### src/rtl/counter_pkg.sv
`default_nettype none
// ============================================================================
// Module   : counter_pkg
// Brief    : Shared types and helpers for the counter family (up and down).
// Revision : 1.0 - initial release
// ============================================================================
package counter_pkg;

  // Terminal behaviour of the count: roll over to zero or stick at the top.
  typedef enum logic {
    WRAP = 1'b0,
    SAT  = 1'b1
  } cnt_mode_e;

  // Bits needed to encode n distinct values, never less than one.
  function automatic int clog2_min1(input int n);
    int r;
    r = 0;
    for (int i = 0; i < 32; i++) begin
      if ((1 << r) < n) r++;
    end
    return (r < 1) ? 1 : r;
  endfunction

  // Width must be 1..16 and the modulus must fit in 2..2^width.
  function automatic bit params_legal(input int width, input int modulus);
    return (width >= 1) && (width <= 16) &&
           (modulus >= 2) && (modulus <= (1 << width));
  endfunction

endpackage : counter_pkg
`default_nettype wire

### src/rtl/up_count_core.sv
`default_nettype none
// ============================================================================
// Module   : up_count_core
// Brief    : Count register with load/enable priority mux and terminal compare.
// Revision : 1.0 - initial release
// ============================================================================
module up_count_core
  import counter_pkg::*;
#(
  parameter int WIDTH    = 4,
  parameter int MODULUS  = 16,
  parameter int SATURATE = 0
) (
  input  logic             clk,
  input  logic             rst,
  input  logic             en,
  input  logic             load,
  input  logic [WIDTH-1:0] load_val,
  output logic [WIDTH-1:0] q,
  output logic             tc,
  output logic             ovf_set,
  output logic             clamp
);

  // Largest reachable code, and the modulus held one bit wider so 2^WIDTH fits.
  localparam logic [WIDTH-1:0] c_max  = WIDTH'(MODULUS - 1);
  localparam logic [WIDTH:0]   c_mod  = (WIDTH + 1)'(MODULUS);
  localparam cnt_mode_e        c_mode = (SATURATE != 0) ? SAT : WRAP;

  logic [WIDTH-1:0] r_q;
  logic [WIDTH-1:0] w_q_nxt;
  logic [WIDTH-1:0] w_inc;
  logic             w_at_max;
  logic             w_load_ok;

  assign w_at_max  = (r_q == c_max);
  assign w_load_ok = ({1'b0, load_val} < c_mod);
  assign w_inc     = r_q + WIDTH'(1);

  // Next count: load beats enable; out-of-range loads clamp to the top code.
  always_comb begin
    w_q_nxt = r_q;
    if (load) begin
      w_q_nxt = w_load_ok ? load_val : c_max;
    end else if (en) begin
      if (!w_at_max) begin
        w_q_nxt = w_inc;
      end else if (c_mode == WRAP) begin
        w_q_nxt = '0;
      end
    end
  end

  // Count register with synchronous reset.
  always_ff @(posedge clk) begin
    if (rst) begin
      r_q <= '0;
    end else begin
      r_q <= w_q_nxt;
    end
  end

  assign q       = r_q;
  assign tc      = w_at_max;
  // An enabled edge at the top code is a wrap or a blocked increment.
  assign ovf_set = en & ~load & w_at_max;
  assign clamp   = load & ~w_load_ok;

endmodule : up_count_core
`default_nettype wire

### src/rtl/sync_up_counter.sv
`default_nettype none
// ============================================================================
// Module   : sync_up_counter
// Brief    : Synchronous modulo-N up counter with load, clamp flag, sticky
//            overflow and cascade carry.
// Revision : 1.0 - initial release
// ============================================================================
module sync_up_counter
  import counter_pkg::*;
#(
  parameter int WIDTH    = 4,
  parameter int MODULUS  = 16,
  parameter int SATURATE = 0
) (
  input  logic             clk,
  input  logic             rst,
  input  logic             en,
  input  logic             load,
  input  logic [WIDTH-1:0] load_val,
  input  logic             clr_ovf,
  output logic [WIDTH-1:0] q,
  output logic             tc,
  output logic             co,
  output logic             ovf,
  output logic             load_err
);

  // Reject parameter sets the counter cannot represent.
  generate
    if (!params_legal(WIDTH, MODULUS)) begin : g_param_check
      $error("sync_up_counter: illegal WIDTH=%0d / MODULUS=%0d", WIDTH, MODULUS);
    end
  endgenerate

  logic w_tc;
  logic w_ovf_set;
  logic w_clamp;
  logic r_ovf;
  logic r_load_err;

  up_count_core #(
    .WIDTH    (WIDTH),
    .MODULUS  (MODULUS),
    .SATURATE (SATURATE)
  ) u_core (
    .clk      (clk),
    .rst      (rst),
    .en       (en),
    .load     (load),
    .load_val (load_val),
    .q        (q),
    .tc       (w_tc),
    .ovf_set  (w_ovf_set),
    .clamp    (w_clamp)
  );

  // Sticky overflow: a set on the same edge as a clear takes precedence.
  always_ff @(posedge clk) begin
    if (rst) begin
      r_ovf <= 1'b0;
    end else if (w_ovf_set) begin
      r_ovf <= 1'b1;
    end else if (clr_ovf) begin
      r_ovf <= 1'b0;
    end
  end

  // One-cycle pulse following every clamped load edge.
  always_ff @(posedge clk) begin
    if (rst) begin
      r_load_err <= 1'b0;
    end else begin
      r_load_err <= w_clamp;
    end
  end

  assign tc       = w_tc;
  // Carry only when this stage will actually roll on the coming edge.
  assign co       = w_tc & en & ~load;
  assign ovf      = r_ovf;
  assign load_err = r_load_err;

endmodule : sync_up_counter
`default_nettype wire

### config.mk
export PLATFORM = asap7
export DESIGN_NAME = sync_up_counter
export DESIGN_NICKNAME = d
export VERILOG_FILES = /design/src/rtl/counter_pkg.sv /design/src/rtl/up_count_core.sv /design/src/rtl/sync_up_counter.sv
export SDC_FILE = /design/constraint.sdc
export NUM_CORES = 1
export LEC_CHECK = 0
export BUFFER_PORTS_ARGS = -buffer_cell BUFx2_ASAP7_75t_R
export CORE_AREA = 1 1 5.1 5.3
export CORNER = TC
export DETAILED_ROUTE_END_ITERATION = 12
export DIE_AREA = 0 0 6.1 6.3
export SYNTH_ARGS = -nofsm -noshare
export SYNTH_HDL_FRONTEND = slang
export SYNTH_SLANG_ARGS = --single-unit
### constraint.sdc
# times in ps, capacitances in fF
create_clock -name clk -period 230 [get_ports clk]
set_input_delay 11.5 -clock clk [delete_from_list [all_inputs] [get_ports clk]]
set_output_delay 11.5 -clock clk [all_outputs]
set_load 3 [all_outputs]
==> results.txt, run 1 <==
----------------------------------------------------
[Run status]
  Result of the run ... finished clean

[Timing]
  Fraction of the cycle the final worst path needs ... 0.965
  Summed negative setup slack over all endpoints ... 0 ps
  Actual slew at the worst max-slew pin ... 36.5 ps
  Final slew viol count ... 0
  Time the final worst path needs with I/O delays and setup ... about 220 ps
  Final Hold Viols ... 0
  Final Skew ... around 1.4 ps
  FMAX ... 4510 MHz
  Min Hold Slack ... between 7 and 8 ps
  Endpoints failing setup ... 0
  Setup slack after layout ... between 8 and 9 ps
  RSZ-0062 raised after global routing ... false
  Slew HR ... 0.886

[Pwr]
  Fraction of power consumed by sequential logic ... 0.376
  Internal Pwr Total ... between 0.05 and 0.06 mW
  Total power density per cell area ... 10300 mW/mm^2
  Maximum vdd ir drop ... approximately 1.6 mV
  Net switching power of the design ... around 0.022 mW
  Leak ... between 6 and 7 nW
  Total chip power ... 0.0762 mW
  Clock network power share ... 0.378
  Sw Ratio ... 0.283
  Logic gate share of total power ... 0.246

[Drt]
  Length of routed M4 wiring ... 12 um
  Detailed-router iteration count before antenna repair ... 1
  Routed length per instance ... about 1.1 um
  Routed wire length ... approximately 100 um
  Antenna Nets Post-Route ... 0
  Total M3 wirelength after detailed routing ... 41 um
  Initial DRC count ... 0
  Total vias in the final route ... about 440
  Routed M2 length ... approximately 38 um
  Number of vias per cell after detailed routing ... about 4.6
  DRC violations left ... 0

[Cells and area]
  Non-filler cells in the finished layout ... 95
  Total Nets Final ... 75
  Post-route standard cell area excluding fillers ... 7.42 sq um
  Core utilization of the finished layout ... 0.452
  Sequential standard cell area ... about 1.5 sq um
  Diodes inserted ... 0
  Ratio of cells with drive above 1 in the final layout ... 0.569
  Synth-to-layout area growth ... 53.8%
  Count of fill cells added during filler insertion ... 96
  Total area of multi-input combinational cells ... between 2 and 3 sq um

[Global route]
  Number of global-route vias before repair ... about 430
  First-pass GRT wire length ... about 180 um
  Overall overflow remaining after global route ... 0
  Largest net degree at the start of global routing ... 9
  Global router's overall resource usage ... 0.0379

[Worst setup path]
  Critical path endpoint category ... output pin
  Critical Path RT ... around 220 ps
  Maximum fanout along the worst path ... 4
  Arrival time at the worst endpoint ... roughly 210 ps
  Type of the worst setup path ... flop to output pin
  Crit path launch type ... flop

[Clocking]
  TritonCTS clock tree ... built
  Register clock-pin slew on the reported worst setup and hold paths ... ~13 ps
  Post_cts resized ... 0
  Cts bufs inserted ... 3
  Sink count of the clock tree ... 5
  Clock latency on the worst-skew pair ... around 36 ps
  CTS Buffer Depth ... 2
  Clock root cell ... BUFx2_ASAP7_75t_R
  H-tree depth reported by CTS ... 1

[Min path]
  HP Class ... input port to flop

[Placed design]
  Placement Setup Slack ... between 40 and 50 ps
  Number of instances in the placed design ... between 80 and 90
  Global placement routability congestion ... around 0.47
  Dpl hpwl ... slightly above 80 um
  Total placed instance area ... between 6 and 7 sq um
  Number of buffers added on ports ... 15

[Synthesis]
  Distinct cell type count of the synthesized netlist ... 21
  Per-instance average area after synthesis ... 0.115 sq um
  Syn Nets ... about 50
  Post-Synthesis Cells ... 42
  Part of the Yosys area used for sequential elements ... 0.302
  Total standard cell area after synthesis ... 4.83 sq um
  Post-synthesis sequential element count ... 5
  Yosys warning count ... 1

[Die]
  Total die area ... 38.4 sq um
  Core Footprint ... between 15 and 20 sq um
  Die height ... 6.30 um
  Number of placed I/O pins ... 17
  Starting utilization of the core area ... 0.294
  Row Count ... 15
  Horizontal die dimension ... 6.10 um

[Run]
  Number of maximum-capacitance constraint violations ... 0

----------------------------------------------------
-- worst paths after layout --
| path | from | cells past startpoint | to | slack [ps] |
|---|---|---|---|---|
| worst max-delay path | u_core.q[3] | 4 | co | 8 |
| worst max register to register | u_core.q[1] | 4 | u_core.q[2] | 61 |
| worst min-delay path | rst | 3 | ovf | 7 |
| worst min register to register | ovf | 2 | ovf | 68 |
-- logic make-up (layout without fill, tap and decap cells) --
logic type | Yosys count | after routing | share of synthesized area
other | 1 | 1 | 0.00906
AOI/OAI and AO/OA | 8 | 8 | 0.233
xor gates and xnor gates | 1 | 1 | 0.0332
buffers and inverters | 12 | 35 | 0.130
and+or+nand+nor | 15 | 15 | 0.293
DFF | 5 | 5 | 0.302
-- Yosys cell counts (all sizes together) --
cell type	instances	area, sq um
TIELO	1	0.0437
AO21	2	0.175
OR3	3	0.262
AO221	1	0.146
OR4	1	0.102
OR2	2	0.175
NOR3	1	0.160
DFFHQN	5	1.46
OA31	1	0.219
AO31	1	0.233
AND3	1	0.0875
BUF	2	0.160
AOI21	1	0.117
AND2	5	0.437
INV	10	0.467
XNOR2	1	0.160
AND4	1	0.102
AO32	2	0.233
NOR2	1	0.0875
-- area by class of cell --
type | count | area share
repair buffers | 21 | 0.214
flip-flops and latches | 5 | 0.196
clock buffers | 4 | 0.0393
inverters | 10 | 0.0629
well taps | 30 | 0.118
multi-input cells | 24 | 0.363
tie cells | 1 | 0.00589
-- what timing repair did --
| item | in CTS | in global routing |
|---|---|---|
| hold buffers | 1 | 1 |
| setup buffers | 0 | 3 |
| endpoints found under the setup margin | 0 | 1 |
| hold endpoints to repair | 1 | 1 |
-- critical path: stages (launching register included) --
cell and delay (ps):
DFFHQNx1_ASAP7_75t_R 61, OR4x1_ASAP7_75t_R 43, OR3x1_ASAP7_75t_R 36, INVx1_ASAP7_75t_R 11, BUFx2_ASAP7_75t_R 23
-- power by group through the flow --
stage | combinational [mW] | clock [mW] | sequential [mW]
2_1_floorplan | 0.0107 | 0 | 0.0300
3_3_place_gp | 0.0166 | 0 | 0.0296
3_5_place_dp | 0.0165 | 0 | 0.0296
4_1_cts | 0.0169 | 0.0290 | 0.0289
5_1_grt | 0.0198 | 0.0310 | 0.0287
6_report | 0.0188 | 0.0288 | 0.0287
-- flip-flops by register name, indices dropped and copies added (netlist names) --
signal,cells
u_core.q,4
ovf,1
-- cell usage in the layout (no fill, tap or decap), types with 2 or more instances in the layout --
master / instances
AND2x2_ASAP7_75t_R: 5
BUFx3_ASAP7_75t_R: 4
OR3x1_ASAP7_75t_R: 3
INVx1_ASAP7_75t_R: 8
DFFHQNx1_ASAP7_75t_R: 5
BUFx2_ASAP7_75t_R: 21
AO21x1_ASAP7_75t_R: 2
OR2x2_ASAP7_75t_R: 2
AO32x1_ASAP7_75t_R: 2
INVx2_ASAP7_75t_R: 2
-- routing by layer --
layer,GRT usage,vias up,part of all wire
M1,-,183,-
M2,0.0789,211,0.38
M3,0.0586,31,0.41
M4,0.0172,10,0.12
M5,0.0359,0,0.079
M6,0,0,0
M7,0,-,0
No activity file was read; power rests on OpenSTA's default activity.
==> inputs of run 2 (changes only) <==
--- a/config.mk
+++ b/config.mk
@@ -5,11 +5,11 @@
 export SDC_FILE = /design/constraint.sdc
 export NUM_CORES = 1
 export LEC_CHECK = 0
-export BUFFER_PORTS_ARGS = -buffer_cell BUFx2_ASAP7_75t_R
 export CORE_AREA = 1 1 5.1 5.3
 export CORNER = TC
 export DETAILED_ROUTE_END_ITERATION = 12
 export DIE_AREA = 0 0 6.1 6.3
+export DONT_BUFFER_PORTS = 1
 export SYNTH_ARGS = -nofsm -noshare
 export SYNTH_HDL_FRONTEND = slang
 export SYNTH_SLANG_ARGS = --single-unit
==> results.txt, run 2 (same netlist as run 1, synthesis figures left out) <==
----------------------------------------------------
[Run status]
  Result of the run ... finished clean

[Placed design]
  Dpl hpwl ... 74.9 um (-8.3%)
  Placement Setup Slack ... 43.0 ps (+1.15 ps)
  Global placement routability congestion ... 0.458 (-2.2%)
  Total placed instance area ... 5.54 sq um (-18%)
  Number of buffers added on ports ... 0 (-15)

[Cells and area]
  Commonest non-fill, non-tap cell in the layout ... BUFx2_ASAP7_75t_R
  Count of fill cells added during filler insertion ... 95 (-1.0%)
  Ratio of cells with drive above 1 in the final layout ... 0.491 (-0.0787)
  Total Nets Final ... 63 (-16%)
  Commonest non-fill, non-tap cells in the layout ... 10 x BUFx2_ASAP7_75t_R, 8 x INVx1_ASAP7_75t_R, 5 x AND2x2_ASAP7_75t_R, 4 x DFFHQNx1_ASAP7_75t_R
  Synth-to-layout area growth ... 35.6%
  Flip-flop count of the largest register, all copies and words added ... 4 (unchanged)
  Diodes inserted ... 0 (unchanged)
  Post-route standard cell area excluding fillers ... 6.55 sq um (-12%)

[Worst setup path]
  Type of the worst setup path ... flop to output pin
  Critical Path RT ... 219 ps (about the same)
  Maximum fanout along the worst path ... 4 (unchanged)
  Critical path endpoint category ... output pin
  Crit path launch type ... flop
  Cell with the largest stage delay on the worst path ... DFFHQNx1_ASAP7_75t_R
  Peak per-stage delay on the critical path ... 65 ps (+4 ps)
  CP Cell Sequence ... OR4x1, OR3x1, INVx1
  Arrival time at the worst endpoint ... 206 ps (-5 ps)

[Clocking]
  H-tree depth reported by CTS ... 1 (unchanged)
  TritonCTS clock tree ... built
  Sink count of the clock tree ... 5 (unchanged)
  Register clock-pin slew on the reported worst setup and hold paths ... 13 ps (about the same)
  CTS Buffer Depth ... 2 (unchanged)
  Cts bufs inserted ... 3 (unchanged)
  Clock root cell ... BUFx2_ASAP7_75t_R
  Clock latency on the worst-skew pair ... 36 ps (about the same)

[Timing]
  Fraction of the cycle the final worst path needs ... 0.945 (-0.0199)
  Setup slack after layout ... 12.7 ps (+4.57 ps)
  RSZ-0062 raised after global routing ... false
  Final Skew ... 1.55 ps (+0.180 ps)
  Endpoints failing setup ... 0 (unchanged)
  Time the final worst path needs with I/O delays and setup ... 217 ps (-4.57 ps)
  Final Hold Viols ... 0 (unchanged)
  Actual slew at the worst max-slew pin ... 51.2 ps (+14.7 ps)
  Slew HR ... 0.840 (-0.0458)
  Summed negative setup slack over all endpoints ... 0 ps (unchanged)
  FMAX ... 4600 MHz (+2.1%)
  Final slew viol count ... 0 (unchanged)

[Pwr]
  Maximum vdd ir drop ... 2.35 mV (+50%)
  Leak ... 5.00 nW (-18%)
  Total power density per cell area ... 11000 mW/mm^2 (+7.2%)

[Drt]
  Length of routed M4 wiring ... 14 um (+17%)
  Highest metal used ... M5
  Antenna Nets Post-Route ... 0 (unchanged)
  Routed M2 length ... 36 um (-5.3%)
  Total vias in the final route ... 409 (-6.0%)
  Routed length per instance ... 1.18 um (+11%)
  Detailed-router iteration count before antenna repair ... 1 (unchanged)
  Routed wire length ... 98 um (-3.0%)
  DRC violations left ... 0 (unchanged)
  Initial DRC count ... 0 (unchanged)
  Number of vias per cell after detailed routing ... 4.93 (+7.6%)
  Total M3 wirelength after detailed routing ... 37 um (-9.8%)

[Global route]
  Largest net degree at the start of global routing ... 7 (-2)
  Overall overflow remaining after global route ... 0 (unchanged)
  Global router's overall resource usage ... 0.0358 (-0.00209)
  Number of global-route vias before repair ... 402 (-6.3%)
  First-pass GRT wire length ... 163 um (-8.4%)

[Die]
  Row Count ... 15 (unchanged)
  Horizontal die dimension ... 6.10 um (unchanged)
  Starting utilization of the core area ... 0.294 (unchanged)
  Total die area ... 38.4 sq um (unchanged)
  Number of placed I/O pins ... 17 (unchanged)
  Core Footprint ... 16.4 sq um (unchanged)
  Die height ... 6.30 um (unchanged)

[Min path]
  HP Class ... input port to flop

[Run]
  Number of maximum-capacitance constraint violations ... 0 (unchanged)

----------------------------------------------------
==> run 2: changes by cell type in the layout (fill, tap and decap cells not counted), sizes merged <==
| cell | change |
|---|---|
| BUF | -12 |
==> run 2: path summary, 6_finish.rpt <==
kind                                  start  slack, ps          end  depth (start not counted)
worst max-delay path            u_core.q[3]         13           co                          3
worst min-delay path                     en          3  u_core.q[1]                          2
worst max register to register  u_core.q[3]         40          ovf                          4
worst min register to register          ovf         85          ovf                          3
==> run 2: layout make-up <==
type / instances / area [sq um] / area share
clock buffer: 4 / 0.292 / 0.0445
inverter: 10 / 0.467 / 0.0713
multi-input combinational: 24 / 2.70 / 0.412
sequential: 5 / 1.47 / 0.225
tap: 30 / 0.875 / 0.134
tie: 1 / 0.0437 / 0.00668
timing repair buffer: 9 / 0.700 / 0.107
==> run 2: routing by layer <==
metal	vias up	track usage
M7	-	0
M1	159	-
M2	206	0.0638
M3	31	0.0553
M5	0	0.0370
M4	13	0.0252
M6	0	0
==> run 2: per-stage QoR <==
step	power [mW]	instances	hold WS [ps]	util
4_1_cts	0.0704	80	1.99	0.382
6_report	0.0721	83	2.61	0.399
3_5_place_dp	0.0404	70	7.09	0.338
2_1_floorplan	0.0407	42	6.21	-
3_3_place_gp	0.0404	70	7.10	0.338
5_1_grt	0.0747	83	1.88	0.399
==> run 2: timing repair <==
action / CTS / global route
resized for setup: 0 / 1
endpoints found under the setup margin: 0 / 1
hold endpoints to repair: 5 / 0
hold buffers: 6 / 0
setup buffers: 0 / 3
==> run 2: worst max-delay path, delay by kind of cell (launching register included) <==
family	cells	cell delay (ps)
AND/OR/NAND/NOR	2	82
flip-flops	1	65
buffers and inverters	1	22
==> run 2: where the power goes <==
part / total (mW) / switching [mW] / internal (mW)
Combinational: 0.0142 / 0.00687 / 0.00732
Sequential: 0.0293 / 0.00159 / 0.0277
Clock: 0.0286 / 0.0112 / 0.0174
==> inputs of run 3 (changes only) <==
--- a/config.mk
+++ b/config.mk
@@ -7,6 +7,7 @@
 export LEC_CHECK = 0
 export CORE_AREA = 1 1 5.1 5.3
 export CORNER = TC
+export CTS_BUF_LIST = BUFx8_ASAP7_75t_R
 export DETAILED_ROUTE_END_ITERATION = 12
 export DIE_AREA = 0 0 6.1 6.3
 export DONT_BUFFER_PORTS = 1
==> results.txt, run 3 (same netlist as run 1, synthesis figures left out) <==
----------------------------------------------------
[Worst setup path]
  Critical Path RT ... 219 ps (about the same)
  Cell with the largest stage delay on the worst path ... DFFHQNx1_ASAP7_75t_R
  Type of the worst setup path ... flop to output pin
  Crit path launch type ... flop
  Reg2Reg Depth ... 5 (+1)
  Maximum fanout along the worst path ... 4 (unchanged)
  Arrival time at the worst endpoint ... 209 ps (+3 ps)
  Count of cell instances traversed by the critical path ... 3 (unchanged)
  Reg-to-reg slack, setup ... 35 ps (-5 ps)
  Top delay family on crit path ... simple AND/OR/NAND/NOR gates
  Count of buffer and inverter cells on the critical path ... 1 (unchanged)
  Peak per-stage delay on the critical path ... 63 ps (-2 ps)
  CP Cell Sequence ... OR4x1, OR3x1, INVx1
  Critical path endpoint category ... output pin

[Placed design]
  Global placement routability congestion ... 0.458 (unchanged)
  Dpl hpwl ... 74.9 um (unchanged)
  Number of instances in the placed design ... 70 (unchanged)
  Total placed instance area ... 5.54 sq um (unchanged)
  Number of buffers added on ports ... 0 (unchanged)

[Timing]
  FMAX ... 4540 MHz (-1.3%)
  Actual slew at the worst max-slew pin ... 51.0 ps (-0.128 ps)
  Endpoints failing setup ... 0 (unchanged)
  Fraction of the cycle the final worst path needs ... 0.957 (+0.0123)
  Final slew viol count ... 0 (unchanged)
  Time the final worst path needs with I/O delays and setup ... 220 ps (+2.82 ps)
  Summed negative setup slack over all endpoints ... 0 ps (unchanged)
  Final Skew ... 0.603 ps (-0.943 ps)
  RSZ-0062 raised after global routing ... false
  Slew HR ... 0.841 (about the same)
  Final Hold Viols ... 0 (unchanged)

[Drt]
  Total vias in the final route ... 384 (-6.1%)
  Number of vias per cell after detailed routing ... 4.57 (-7.2%)
  Initial DRC count ... 3 (+3)
  Detailed-router iteration count before antenna repair ... 2 (+1)
  Routed length per instance ... 1.29 um (+8.9%)
  Antenna Nets Post-Route ... 0 (unchanged)
  DRC violations left ... 0 (unchanged)
  Routed wire length ... 108 um (+10%)

[Run status]
  Result of the run ... finished clean

[Global route]
  Number of global-route vias before repair ... 436 (+8.5%)
  Global router's overall resource usage ... 0.0410 (+0.00520)
  Largest net degree at the start of global routing ... 6 (-1)
  Overall overflow remaining after global route ... 0 (unchanged)
  First-pass GRT wire length ... 178 um (+9.2%)

[Pwr]
  Total power density per cell area ... 14700 mW/mm^2 (+33%)
  Maximum vdd ir drop ... 3.33 mV (+41%)
  Total chip power ... 0.101 mW (+40%)
  Leak ... 5.45 nW (+9.1%)

[Clocking]
  Cts bufs inserted ... 3 (unchanged)
  H-tree depth reported by CTS ... 1 (unchanged)
  Sink count of the clock tree ... 5 (unchanged)
  Clock latency on the worst-skew pair ... 41 ps (+5 ps)
  Clock root cell ... BUFx8_ASAP7_75t_R
  CTS Buffer Depth ... 2 (unchanged)
  Register clock-pin slew on the reported worst setup and hold paths ... 9 ps (-3 ps)
  TritonCTS clock tree ... built

[Cells and area]
  Commonest non-fill, non-tap cells in the layout ... 9 x INVx1_ASAP7_75t_R, 9 x BUFx2_ASAP7_75t_R, 5 x AND2x2_ASAP7_75t_R, 4 x DFFHQNx1_ASAP7_75t_R
  Ratio of cells with drive above 1 in the final layout ... 0.481 (-0.00908)
  Post-route standard cell area excluding fillers ... 6.87 sq um (+4.9%)
  Flip-flop count of the largest register, all copies and words added ... 4 (unchanged)
  Total area of multi-input combinational cells ... 2.70 sq um (unchanged)
  Synth-to-layout area growth ... 42.3%
  Diodes inserted ... 0 (unchanged)
  Non-filler cells in the finished layout ... 84 (+1.2%)
  Count of fill cells added during filler insertion ... 100 (+5.3%)
  Sequential standard cell area ... 1.47 sq um (unchanged)
  Total Nets Final ... 64 (+1.6%)

[Die]
  Horizontal die dimension ... 6.10 um (unchanged)
  Die height ... 6.30 um (unchanged)
  Core Footprint ... 16.4 sq um (unchanged)
  Total die area ... 38.4 sq um (unchanged)
  Number of placed I/O pins ... 17 (unchanged)
  Starting utilization of the core area ... 0.294 (unchanged)
  Row Count ... 15 (unchanged)

[Min path]
  HP Class ... input port to flop
  Worst hold path cell count ... 3 (+1)

[Run]
  Number of maximum-capacitance constraint violations ... 0 (unchanged)

----------------------------------------------------
run 3: layout make-up:
cell class	instances	area share
Sequential cell	5	0.214
Inverter	10	0.0679
Clock buffer	3	0.0764
Clock inverter	1	0.00637
Tap cell	30	0.127
Tie cell	1	0.00637
Timing Repair Buffer	10	0.108
Multi-Input combinational cell	24	0.393
run 3: worst min-delay path: stages:
cell and delay, ps:
OR3x1_ASAP7_75t_R 14, AOI21x1_ASAP7_75t_R 10, BUFx2_ASAP7_75t_R 17
run 3: metal layers:
| layer | global-route usage | up-vias | wire length (um) |
|---|---|---|---|
| M5 | 0.0479 | 0 | 13 |
| M3 | 0.0724 | 21 | 45 |
| M2 | 0.0597 | 193 | 38 |
| M4 | 0.0252 | 10 | 11 |
| M1 | - | 160 | - |
| M6 | 0 | 0 | 0 |
| M7 | 0 | - | 0 |
run 3: what timing repair did:
item / 4_1_cts / 5_1_grt
hold buffers: 9 / 0
endpoints found under the hold margin: 5 / 0
setup buffers: 1 / 0
gates resized for setup: 1 / 0
endpoints found under the setup margin: 1 / 0
run 3: worst paths after layout:
| kind | start | to |
|---|---|---|
| worst min-delay path | load | ovf |
| worst max-delay path | u_core.q[3] | co |
| worst max register to register | u_core.q[0] | u_core.q[3] |
| worst min register to register | ovf | ovf |
run 3: stage by stage:
stage,utilization,setup slack (ps),hold slack (ps)
global route,0.419,4.36,1.68
global placement,0.338,45.3,7.10
finish,0.419,9.88,0.849
CTS,0.419,8.22,0.587
detailed placement,0.338,43.0,7.09
floorplan,-,50.0,6.21
run 3: power by group:
part           switching [mW]  internal [mW]  leakage (nW)
registers             0.00136         0.0278          1.17
clock network          0.0126         0.0446         0.742
logic                 0.00726        0.00718          3.53
